--- src/rtl/det_pkg.sv ---
// Shared types and constants for the sequenced 2x2/3x3 determinant controller.
package det_pkg;

  localparam int DATA_W_DEF = 8;
  localparam int OUT_W_DEF  = 8;

  typedef enum logic [1:0] {
    IDLE = 2'd0,
    CALC = 2'd1,
    FIN  = 2'd2
  } state_t;

  localparam logic MODE_2X2 = 1'b0;
  localparam logic MODE_3X3 = 1'b1;

  // Bit j set means cofactor j is subtracted (+,-,+ across row 0).
  localparam logic [2:0] COF_SUB = 3'b010;

endpackage

--- src/rtl/minor2.sv ---
// Combinational 2x2 minor a*d - b*c at full precision (2*DATA_W+1 bits).
module minor2 #(
  parameter int DATA_W = 8
) (
  input  logic signed [DATA_W-1:0] a,
  input  logic signed [DATA_W-1:0] b,
  input  logic signed [DATA_W-1:0] c,
  input  logic signed [DATA_W-1:0] d,
  output logic signed [2*DATA_W:0] m
);

  localparam int MW = 2 * DATA_W + 1;

  logic signed [MW-1:0] ax, bx, cx, dx;

  assign ax = MW'(a);
  assign bx = MW'(b);
  assign cx = MW'(c);
  assign dx = MW'(d);
  assign m  = (ax * dx) - (bx * cx);

endmodule

--- src/rtl/det_seq_ctrl.sv ---
// Determinant sequencer: 2x2 in one step, 3x3 by first-row cofactor expansion
// using a single time-shared minor2 unit and a full-precision accumulator.
module det_seq_ctrl
  import det_pkg::*;
#(
  parameter int DATA_W = DATA_W_DEF,
  parameter int OUT_W  = OUT_W_DEF,
  parameter int ACC_W  = 3 * DATA_W + 3
) (
  input  logic                clk,
  input  logic                rst,
  input  logic                start,
  input  logic                mode,
  input  logic [9*DATA_W-1:0] mat,
  output logic                busy,
  output logic                done,
  output logic [OUT_W-1:0]    det,
  output logic [ACC_W-1:0]    det_full,
  output logic                ovf
);

  // Handshake: start is a request honoured only while the FSM is in IDLE
  // (mode/mat sampled on that same edge); there is no backpressure. done is a
  // one-cycle pulse with det/det_full/ovf valid alongside it, and they hold
  // until the next completion or reset. start outside IDLE is dropped.

  localparam int MW = 2 * DATA_W + 1;

  state_t                     state, state_nxt;
  logic [1:0]                 idx;
  logic                       mode_r;
  logic [9*DATA_W-1:0]        mat_r;
  logic signed [ACC_W-1:0]    acc, acc_nxt, term;
  logic signed [DATA_W-1:0]   ma, mb, mc, md, coef;
  logic signed [MW-1:0]       minor;
  logic [ACC_W-OUT_W:0]       upper;
  logic                       capture, ovf_calc;

  function automatic logic [DATA_W-1:0] elem(input logic [9*DATA_W-1:0] m,
                                             input int r, input int c);
    return m[9*DATA_W-1-DATA_W*(3*r+c) -: DATA_W];
  endfunction

  // Operand steering: idx picks the column excluded from rows 1 and 2.
  always_comb begin
    ma   = elem(mat_r, 1, 1);
    mb   = elem(mat_r, 1, 2);
    mc   = elem(mat_r, 2, 1);
    md   = elem(mat_r, 2, 2);
    coef = elem(mat_r, 0, 0);
    if (mode_r == MODE_2X2) begin
      ma   = elem(mat_r, 0, 0);
      mb   = elem(mat_r, 0, 1);
      mc   = elem(mat_r, 1, 0);
      md   = elem(mat_r, 1, 1);
      coef = '0;
    end else begin
      case (idx)
        2'd1: begin
          ma   = elem(mat_r, 1, 0);
          mb   = elem(mat_r, 1, 2);
          mc   = elem(mat_r, 2, 0);
          md   = elem(mat_r, 2, 2);
          coef = elem(mat_r, 0, 1);
        end
        2'd2: begin
          ma   = elem(mat_r, 1, 0);
          mb   = elem(mat_r, 1, 1);
          mc   = elem(mat_r, 2, 0);
          md   = elem(mat_r, 2, 1);
          coef = elem(mat_r, 0, 2);
        end
        default: ;
      endcase
    end
  end

  minor2 #(.DATA_W(DATA_W)) u_minor (
    .a (ma),
    .b (mb),
    .c (mc),
    .d (md),
    .m (minor)
  );

  always_comb begin
    term    = ACC_W'(coef) * ACC_W'(minor);
    acc_nxt = acc + term;
    if (mode_r == MODE_2X2)
      acc_nxt = ACC_W'(minor);
    else if (COF_SUB[idx])
      acc_nxt = acc - term;
  end

  // Result fits OUT_W only when all bits from OUT_W-1 upward agree.
  assign upper    = acc[ACC_W-1:OUT_W-1];
  assign ovf_calc = !((&upper) || (~|upper));

  always_comb begin
    state_nxt = state;
    capture   = 1'b0;
    case (state)
      IDLE: begin
        if (start) begin
          capture   = 1'b1;
          state_nxt = CALC;
        end
      end
      CALC: begin
        if (mode_r == MODE_2X2 || idx == 2'd2)
          state_nxt = FIN;
      end
      FIN:     state_nxt = IDLE;
      default: state_nxt = IDLE;
    endcase
  end

  always_ff @(posedge clk) begin
    if (!rst) begin
      state    <= IDLE;
      idx      <= '0;
      acc      <= '0;
      mode_r   <= MODE_2X2;
      mat_r    <= '0;
      busy     <= 1'b0;
      done     <= 1'b0;
      det      <= '0;
      det_full <= '0;
      ovf      <= 1'b0;
    end else begin
      state <= state_nxt;
      busy  <= (state != IDLE);
      done  <= (state == FIN);
      if (capture) begin
        mat_r  <= mat;
        mode_r <= mode;
        acc    <= '0;
        idx    <= '0;
      end
      if (state == CALC) begin
        acc <= acc_nxt;
        idx <= idx + 2'd1;
      end
      if (state == FIN) begin
        det_full <= acc;
        det      <= acc[OUT_W-1:0];
        ovf      <= ovf_calc;
      end
    end
  end

endmodule

--- config.mk ---
export PLATFORM = asap7
export DESIGN_NAME = det_seq_ctrl
export DESIGN_NICKNAME = d
export VERILOG_FILES = /design/src/rtl/det_pkg.sv /design/src/rtl/minor2.sv /design/src/rtl/det_seq_ctrl.sv
export SDC_FILE = /design/constraint.sdc
export NUM_CORES = 1
export LEC_CHECK = 0
export BUFFER_PORTS_ARGS = -buffer_cell BUFx2_ASAP7_75t_R
export CAP_MARGIN = 20
export CORE_ASPECT_RATIO = 0.6
export CORE_MARGIN = 1.5
export CORE_UTILIZATION = 60
export CORNER = BC
export CTS_BUF_LIST = BUFx8_ASAP7_75t_R
export DETAILED_ROUTE_END_ITERATION = 16
export PLACE_DENSITY = 0.83
export RECOVER_POWER = 100
export SLEW_MARGIN = 30
export SYNTH_ARGS = -nofsm -noshare
export SYNTH_HDL_FRONTEND = slang
export SYNTH_SLANG_ARGS = --single-unit
--- constraint.sdc ---
# times in ps, capacitances in fF
create_clock -name clk -period 1426 [get_ports clk]
set_input_delay 142.6 -clock clk [delete_from_list [all_inputs] [get_ports clk]]
set_output_delay 142.6 -clock clk [all_outputs]
set_load 2 [all_outputs]
==> results by group, run 1 <==
Detailed routing
  – DRC viols: 0
  – Final ANT Viol Nets: 0
  – Drt initial violations: 712
  – Drt wl/cell: 2.42 µm
  – Total number of vias: 21200
  – First-pass DRT Iterations: 4
  – Via density: 8.11
  – Total wire length: 6.34 mm

Status
  – Failing checks: max-capacitance violations, max-slew violations
  – Status: finished with violations

Cells and area
  – Area grow syn2layout: 4.03%
  – Antenna Cells: 0
  – NumNets Final: 2754
  – Filler cells: 2199
  – Share of cells above drive strength 1: 40.6%

Clock network
  – TritonCTS buffer count: 17
  – CTS tree: done
  – CTS max path bufs: 2
  – CTS Hold Buffers Added: 0
  – Sinks on Clock Net: 134
  – Root Buffer: BUFx8
  – Clock Latency Late Sink: 50 ps
  – CTS H-tree lvls: 4
  – Clk slew on worst S/H paths: 15 ps

Setup path
  – Crit-path max FO: 19
  – Critical path class: flop to flop
  – CP peak stage delay: 55 ps
  – Worst path arrival time: 1428 ps
  – Crit path required time: 1467 ps
  – Startpoint type of the worst setup path: flop
  – Reg2reg setup slack: 39 ps
  – Worst setup EP type: flop
  – Slowest cell on the critical path: DFFHQNx1

Die
  – Die Y-Extent: 19.7 µm
  – Total die area: 607 µm²
  – Starting Density: 60.9%
  – Placement row count: 61
  – I/O pin count: 114
  – Chip width: 30.8 µm
  – Total core area: 457 µm²

STA
  – Period utilisation layout: 97.3%
  – Worst-Margin Slew: 427 ps
  – Final critical-path setup slack: 38.8 ps
  – Max-Slew Margin vs Limit: -33.3%
  – Setup Viol. Count Final: 0
  – Final hold vios: 0
  – Fin crit period: 1387 ps
  – Final Slew Violations: 73
  – Clock skew: 4.57 ps
  – Fmax: 0.721 GHz

Synth
  – Syn_area_per_cell: 0.115 µm²
  – Mapped Nets: 2728
  – Library cells used by synthesis: 49
  – Post-Syn Area: 279 µm²
  – Sequential area share after synthesis: 14.0%
  – Yosys warnings: 1
  – Synth Register Bits: 134
  – Syn Inst Count: 2427
  – Async SR Flop Fraction: 0%
  – Top FF cell, synth: DFFHQNx1

Global route
  – Vias in the first global route: 19300
  – Tot GR Track Use: 12.4%
  – GRT Residual Overflow: 0
  – Wire length of the first global-routing pass: 9.95 mm
  – Largest net degree at the start of global routing: 77

Placement
  – Routability cong.: 0.627
  – Setup slack at placement: -18.3 ps
  – Hpwl dp: 5.16 mm
  – I/O Buffers: 113

Flow run
  – Max Cap Viol: 1

Hold path
  – Min-Delay Path Class: flop to flop
[layout make-up]
type | count | area (µm²) | share of cell area (%)
Sequential cell | 134 | 39.1 | 13.5
Inverter | 429 | 18.8 | 6.49
Timing Repair Buffer | 171 | 13.5 | 4.67
Clock buffer | 17 | 2.97 | 1.03
Multi-Input combinational cell | 1700 | 208 | 71.9
Tap cell | 153 | 4.46 | 1.54
Clock inverter | 15 | 2.70 | 0.931
[repair_timing]
action,in CTS,in global routing
gates cloned,0,0
endpoints found under the setup margin,1,4
setup buffers,1,28
gates resized for setup,0,2
pin swaps,1,14
[routing by layer]
layer  share of wire (%)  vias to the layer above  routed length, µm  track usage, %
M1                     -                     7398                  -               -
M5                   1.8                        0                111            1.49
M2                    36                    11800               2290            31.7
M7                     0                        -                  0               0
M4                    19                      123               1220            6.47
M6                     0                        0                  0               0
M3                    43                     1945               2710            21.3
[cells by family (layout without fill, tap and decap cells)]
kind of cell / Yosys count / in the layout / synth area share, %
AOI/OAI and AO/OA: 450 / 450 / 19.2
xor gates and xnor gates: 202 / 202 / 11.7
adders and majority gates: 273 / 273 / 18.7
buffers and inverters: 593 / 632 / 11.2
DFF: 134 / 134 / 14.0
and+or+nand+nor: 775 / 775 / 25.1
[path summary, 6_finish.rpt]
check,from,endpoint,depth (start not counted)
worst max-delay path,idx[1]$_SDFFE_PN0P_,acc[26]$_SDFFE_PN0P_,53
worst min-delay path,ovf$_SDFFE_PN0P_,ovf$_SDFFE_PN0P_,2
worst max register to register,idx[1]$_SDFFE_PN0P_,acc[26]$_SDFFE_PN0P_,53
worst min register to register,ovf$_SDFFE_PN0P_,ovf$_SDFFE_PN0P_,2
[per-stage QoR]
| stage | setup TNS [ps] | area (µm²) | instances | util (%) | hold slack [ps] |
|---|---|---|---|---|---|
| finish | 0 | 290 | 2619 | 63.4 | 47.3 |
| global route | -0.398 | 290 | 2619 | 63.4 | 49.3 |
| CTS | 0 | 287 | 2591 | 62.8 | 47.4 |
| detailed placement | -18.3 | 282 | 2558 | 61.6 | 47.0 |
| global placement | 0 | 281 | 2557 | 61.5 | 46.8 |
| floorplan | 0 | 279 | 2427 | - | 45.5 |
[sequential cells by signal, summed over array words and instances (netlist names)]
signal	flops
busy	1
idx	2
state	2
mode_r	1
det	7
done	1
mat_r	72
acc	27
det_full	20
ovf	1
[synth_stat cells (6+ instances only)]
library cell,n,share of area [%]
AOI21x1,11,0.46
AO32x1,10,0.42
DFFHQNx1,134,14
AOI211x1,8,0.50
AO221x1,26,1.4
OR2x2,86,2.7
AND5x1,9,0.38
AND2x2,207,6.5
INVx1,427,6.7
AND4x1,20,0.73
OA21x2,57,2.1
OA211x2,156,6.5
NOR2x1,109,3.4
BUFx6f,6,0.31
XNOR2x2,139,8.0
AO21x1,105,3.3
BUFx2,151,4.0
FAx1,225,16
XOR2x2,57,3.3
AND3x1,75,2.4
OA31x2,11,0.86
NAND2x1,161,5.1
NOR3x1,12,0.69
BUFx3,6,0.19
OR4x1,16,0.59
AO222x2,6,0.38
MAJx2,48,2.3
OA22x2,12,0.63
OAI21x1,24,1.0
OR5x1,13,0.54
OR3x1,62,1.9
[placed cells by master (no fill, tap or decap), types with 12 or more instances in the layout]
cell type	instances
AO21x1	104
AO221x1	26
MAJx2	48
OA21x2	57
DFFHQNx1	134
NOR2x1	109
NAND2x1	160
BUFx3	49
NOR3x1	12
XOR2x2	57
XNOR2x2	139
OR5x1	13
BUFx2	118
AND4x1	20
AND2x2	207
OR3x1	62
OAI21x1	24
BUFx8	17
OA211x2	156
OR4x1	16
FAx1	225
OA22x2	12
OR2x2	86
INVx1	427
AND3x1	75
[critical path: cells and delay by family (launching register included)]
family	cells	cell delay, ps
buffers and inverters	8	134
adder cells (fa/ha/maj)	18	529
AND/OR/NAND/NOR	13	289
XOR/XNOR	4	141
AO/OA/AOI/OAI	10	216
flip-flops	1	55
Power of run 1 is left out: the tool's default activity adds up to more than one toggle a clock period on the data nets, which glitch-free logic cannot reach.
==> run 2, diff against run 1 <==
--- a/config.mk
+++ b/config.mk
@@ -11,7 +11,6 @@
 export CORE_MARGIN = 1.5
 export CORE_UTILIZATION = 60
 export CORNER = BC
-export CTS_BUF_LIST = BUFx8_ASAP7_75t_R
 export DETAILED_ROUTE_END_ITERATION = 16
 export PLACE_DENSITY = 0.83
 export RECOVER_POWER = 100
==> run 2 against run 1 <==
  * The run still ends with max-capacitance violations, max-slew violations unresolved
  * Sequential cell count unchanged
  * First-iteration DRC count increased by 1.3%
  * Clock skew increased by 1.5 ps
  * Via count decreased by 0.43%
  * Wire length increased by 0.63%
  * Clock-buffer cell count increased by 3
  * Hold slack improved by 0.30 ps
  * Critical path depth decreased by 2
  * Die area unchanged
  * Utilization increased by 0.61 points
  * Register-to-register slack got worse by 2 ps
  * Global-route usage increased by 0.078 points
==> results by group, run 2 (synthesis results as in run 1) <==
Global route
  – GRT Residual Overflow: 0
  – Vias in the first global route: 19300
  – Tot GR Track Use: 12.4%
  – Largest net degree at the start of global routing: 77
  – Wire length of the first global-routing pass: 10.0 mm

Placement
  – Hpwl dp: 5.16 mm
  – I/O Buffers: 113
  – Routability cong.: 0.627

Status
  – Status: finished with violations
  – Failing checks: max-capacitance violations, max-slew violations

Setup path
  – Crit path required time: 1474 ps
  – Startpoint type of the worst setup path: flop
  – Critical path class: flop to flop
  – Worst setup EP type: flop
  – Cell mode on critical path: FAx1
  – CP peak stage delay: 55 ps
  – Slowest cell on the critical path: FAx1
  – Worst path arrival time: 1438 ps
  – Crit-path max FO: 13

Clock network
  – CTS Hold Buffers Added: 0
  – CTS H-tree lvls: 4
  – Root Buffer: BUFx8
  – Clk slew on worst S/H paths: 11 ps
  – Clock Latency Late Sink: 61 ps
  – CTS max path bufs: 2
  – CTS tree: done
  – Sinks on Clock Net: 134
  – TritonCTS buffer count: 17

Cells and area
  – Most common cell after layout, fill and taps aside: INVx1
  – Share of cells above drive strength 1: 40.6%
  – Biggest register: mat_r
  – Area grow syn2layout: 5.03%
  – Antenna Cells: 0
  – Largest register FFs: 72
  – NumNets Final: 2751
  – Most frequent cells in the layout: INVx1 (427), FAx1 (225), AND2x2 (207)
  – Top Registers: mat_r x72, acc x27, det_full x20

Die
  – Total core area: 457 µm²
  – Total die area: 607 µm²
  – Die Y-Extent: 19.7 µm
  – Placement row count: 61
  – Chip width: 30.8 µm
  – I/O pin count: 114
  – Starting Density: 60.9%

Detailed routing
  – Final ANT Viol Nets: 0
  – Via density: 8.09
  – Drt initial violations: 721
  – DRC viols: 0
  – Total wire length: 6.38 mm
  – Drt wl/cell: 2.44 µm
  – Total number of vias: 21200
  – First-pass DRT Iterations: 5

Flow run
  – Max Cap Viol: 1

STA
  – Final Slew Violations: 73
  – Clock skew: 6.04 ps
  – Fmax: 0.720 GHz
  – Period utilisation layout: 97.5%
  – RSZ-0062 raised after global routing: no
  – Max-Slew Margin vs Limit: -32.5%
  – Final hold vios: 0
  – Setup Viol. Count Final: 0
  – Worst-Margin Slew: 424 ps
  – Fin crit period: 1390 ps
  – Total Neg Setup Slack: 0 ps

Hold path
  – Min-Delay Path Class: flop to flop
run 2: changes by cell type in the layout (fill, tap and decap cells not counted), sizes merged:
cell  change
INV       -3
run 2: metal layers:
metal  routed length [µm]  track usage (%)  up-vias
M1                      -                -     7392
M7                      0                0        -
M6                      5                0        0
M3                   2740             21.7     1965
M4                   1260             6.60      132
M2                   2260             31.5    11700
M5                    108             1.44        6
run 2: worst max-delay path, delay by kind of cell (launching register included):
kind            cells  cell delay, ps
compound gates      9             230
xor+xnor            4             110
fa+ha+maj          17             525
buf+inv            11             208
flops               1              49
simple gates       10             235
run 2: layout make-up:
type | count | area, µm²
Clock buffer | 20 | 6.21
Clock inverter | 12 | 2.49
Fill cell | 2151 | 165
Inverter | 429 | 18.8
Multi-Input combinational cell | 1700 | 208
Sequential cell | 134 | 39.1
Tap cell | 153 | 4.46
Timing Repair Buffer | 168 | 13.3
run 2: final timing paths:
kind / startpoint / slack (ps) / cells after the start / to
max: idx[0]$_SDFFE_PN0P_ / 36 / 51 / acc[26]$_SDFFE_PN0P_
min: ovf$_SDFFE_PN0P_ / 48 / 2 / ovf$_SDFFE_PN0P_
max reg2reg: idx[0]$_SDFFE_PN0P_ / 36 / 51 / acc[26]$_SDFFE_PN0P_
min reg2reg: ovf$_SDFFE_PN0P_ / 48 / 2 / ovf$_SDFFE_PN0P_
run 2: repair_timing:
action	in CTS	in global routing
endpoints found under the setup margin	2	4
setup buffers	4	22
gates resized for setup	0	4
pin swaps	2	13
endpoints found under the hold margin	0	0
run 2: per-stage QoR:
stage	setup slack [ps]	util [%]	hold WS [ps]	cell area, µm²	instances
6_report	36.4	64.0	47.6	293	2616
4_1_cts	9.23	63.6	47.4	291	2594
5_1_grt	1.96	64.0	49.4	293	2616
3_3_place_gp	3.71	61.5	46.8	281	2557
3_5_place_dp	-18.3	61.6	47.0	282	2558
2_1_floorplan	54.1	-	45.5	279	2427
Power of run 2 is left out for the same reason.
==> run 3, diff against run 2 <==
--- a/config.mk
+++ b/config.mk
@@ -7,13 +7,15 @@
 export LEC_CHECK = 0
 export BUFFER_PORTS_ARGS = -buffer_cell BUFx2_ASAP7_75t_R
 export CAP_MARGIN = 20
+export CELL_PAD_IN_SITES_DETAIL_PLACEMENT = 1
+export CELL_PAD_IN_SITES_GLOBAL_PLACEMENT = 2
 export CORE_ASPECT_RATIO = 0.6
 export CORE_MARGIN = 1.5
-export CORE_UTILIZATION = 60
+export CORE_UTILIZATION = 41
 export CORNER = BC
 export DETAILED_ROUTE_END_ITERATION = 16
-export PLACE_DENSITY = 0.83
-export RECOVER_POWER = 100
+export PLACE_DENSITY = 0.87
+export RECOVER_POWER = 25
 export SLEW_MARGIN = 30
 export SYNTH_ARGS = -nofsm -noshare
 export SYNTH_HDL_FRONTEND = slang
==> constraint.sdc (replaced) <==
# times in ps, capacitances in fF
create_clock -name clk -period 1426 [get_ports clk]
set_input_delay 142.6 -clock clk [delete_from_list [all_inputs] [get_ports clk]]
set_output_delay 142.6 -clock clk [all_outputs]
set_load 5 [all_outputs]
==> run 3 against run 2 <==
  * The run now ends clean
  * Non-clock buffer count increased by 29
  * Worst setup slack better by 8.5 ps
  * Hold slack improved by 0.88 ps
  * Sequential cell count unchanged
  * Maximum frequency increased by 0.61%
  * Via count down 0.17%
  * Global-route usage fell by 2.3 points
  * Clock-buffer cell count grew 5
  * Cell area grew 0.89%
  * Critical path type unchanged
==> results by group, run 3 (synthesis results as in run 1) <==
Clock network
  – CTS Hold Buffers Added: 0
  – CTS tree: done
  – Clk slew on worst S/H paths: 10 ps
  – Sinks on Clock Net: 134
  – CTS H-tree lvls: 4
  – CTS max path bufs: 2
  – TritonCTS buffer count: 17
  – Clock Latency Late Sink: 62 ps
  – Root Buffer: BUFx8

Setup path
  – Startpoint type of the worst setup path: flop
  – Crit-path max FO: 12
  – Worst setup EP type: flop
  – Critical path class: flop to flop
  – Critical R2R Launch: idx[0]$_SDFFE_PN0P_
  – CP peak stage delay: 62 ps
  – Cell mode on critical path: FAx1
  – Worst path arrival time: 1432 ps
  – Crit path required time: 1476 ps
  – Slowest cell on the critical path: FAx1
  – Worst setup startpoint: idx[0]$_SDFFE_PN0P_

Flow run
  – Max Cap Viol: 0

Cells and area
  – Biggest register: mat_r
  – NumNets Final: 2780
  – Largest register FFs: 72
  – Most common cell after layout, fill and taps aside: INVx1
  – Top Registers: mat_r x72, acc x27, det_full x20
  – Share of cells above drive strength 1: 41.3%
  – Antenna Cells: 0
  – Area grow syn2layout: 5.97%
  – Most frequent cells in the layout: INVx1 (427), FAx1 (225), AND2x2 (207)
  – Non-Filler Instances: 2677

Die
  – Die Y-Extent: 23.2 µm
  – Placement row count: 74
  – Total die area: 850 µm²
  – Total core area: 671 µm²
  – I/O pin count: 114
  – Starting Density: 41.5%
  – Chip width: 36.7 µm

Hold path
  – Min-Delay Path Class: flop to flop
  – Hold_sp: ovf$_SDFFE_PN0P_

Detailed routing
  – DRC viols: 0
  – Final ANT Viol Nets: 0
  – First-pass DRT Iterations: 4
  – Via density: 7.89
  – Total wire length: 7.24 mm
  – Drt initial violations: 629
  – Drt wl/cell: 2.70 µm
  – Total number of vias: 21100

Global route
  – Tot GR Track Use: 10.1%
  – GRT Residual Overflow: 0
  – Wire length of the first global-routing pass: 11.1 mm
  – Vias in the first global route: 20000
  – Largest net degree at the start of global routing: 82

Status
  – Status: complete, no violations

Placement
  – Routability cong.: 0.604
  – Inst Count DP: 2604
  – Hpwl dp: 5.99 mm
  – I/O Buffers: 113

STA
  – Fin crit period: 1381 ps
  – Worst-Margin Slew: 185 ps
  – Final hold vios: 0
  – Final Slew Violations: 0
  – Fmax: 0.724 GHz
  – Setup Viol. Count Final: 0
  – Period utilisation layout: 96.9%
  – Max-Slew Margin vs Limit: 42.3%
  – Clock skew: 7.39 ps
[run 3: changes by cell type in the layout (fill, tap and decap cells not counted), sizes merged]
cell     change
CKINVDC      -5
BUF         +34
INV          -1
[run 3: path summary, 6_finish.rpt]
| kind | end | slack [ps] | cells after the start |
|---|---|---|---|
| setup / recovery | acc[26]$_SDFFE_PN0P_ | 45 | 52 |
| hold / removal | ovf$_SDFFE_PN0P_ | 48 | 2 |
| setup reg to reg | acc[26]$_SDFFE_PN0P_ | 45 | 52 |
| hold reg to reg | ovf$_SDFFE_PN0P_ | 48 | 2 |
[run 3: layout make-up]
| type | count | area, µm² |
|---|---|---|
| inverter | 429 | 18.8 |
| multi-input combinational | 1700 | 208 |
| timing repair buffer | 197 | 16.0 |
| fill | 4395 | 376 |
| sequential | 134 | 39.1 |
| clock inverter | 6 | 0.612 |
| tap | 186 | 5.42 |
| clock buffer | 25 | 6.95 |
[run 3: worst max-delay path, delay by kind of cell (launching register included)]
kind,cells,cell delay (ps)
AO/OA/AOI/OAI,10,220
XOR/XNOR,5,146
adder cells (fa/ha/maj),15,493
buffers and inverters,10,168
flip-flops,1,55
AND/OR/NAND/NOR,12,273
[run 3: repair_timing]
action	in CTS	in global routing
setup buffers	13	29
gates resized for setup	0	4
pin swaps	8	15
setup endpoints to repair	3	4
[run 3: stage by stage]
step	setup TNS [ps]	setup slack (ps)	hold WS [ps]	util [%]	instance area, µm²
floorplan	0	54.1	45.5	-	279
global placement	-14.3	-13.0	47.7	42.3	284
detailed placement	-77.1	-37.9	48.1	42.3	284
CTS	0	0.946	49.1	43.6	292
global route	-2.64	-2.38	50.8	44.0	295
finish	0	44.8	48.5	44.0	295
[run 3: per-layer routing]
layer / GRT usage, % / vias up / wire length [µm]
M6: 0 / 0 / 0
M5: 0.997 / 2 / 90
M2: 26.7 / 12200 / 3110
M1: - / 7447 / -
M3: 17.1 / 1383 / 2990
M7: 0 / - / 0
M4: 4.89 / 98 / 1040
Power of run 3 is left out for the same reason.
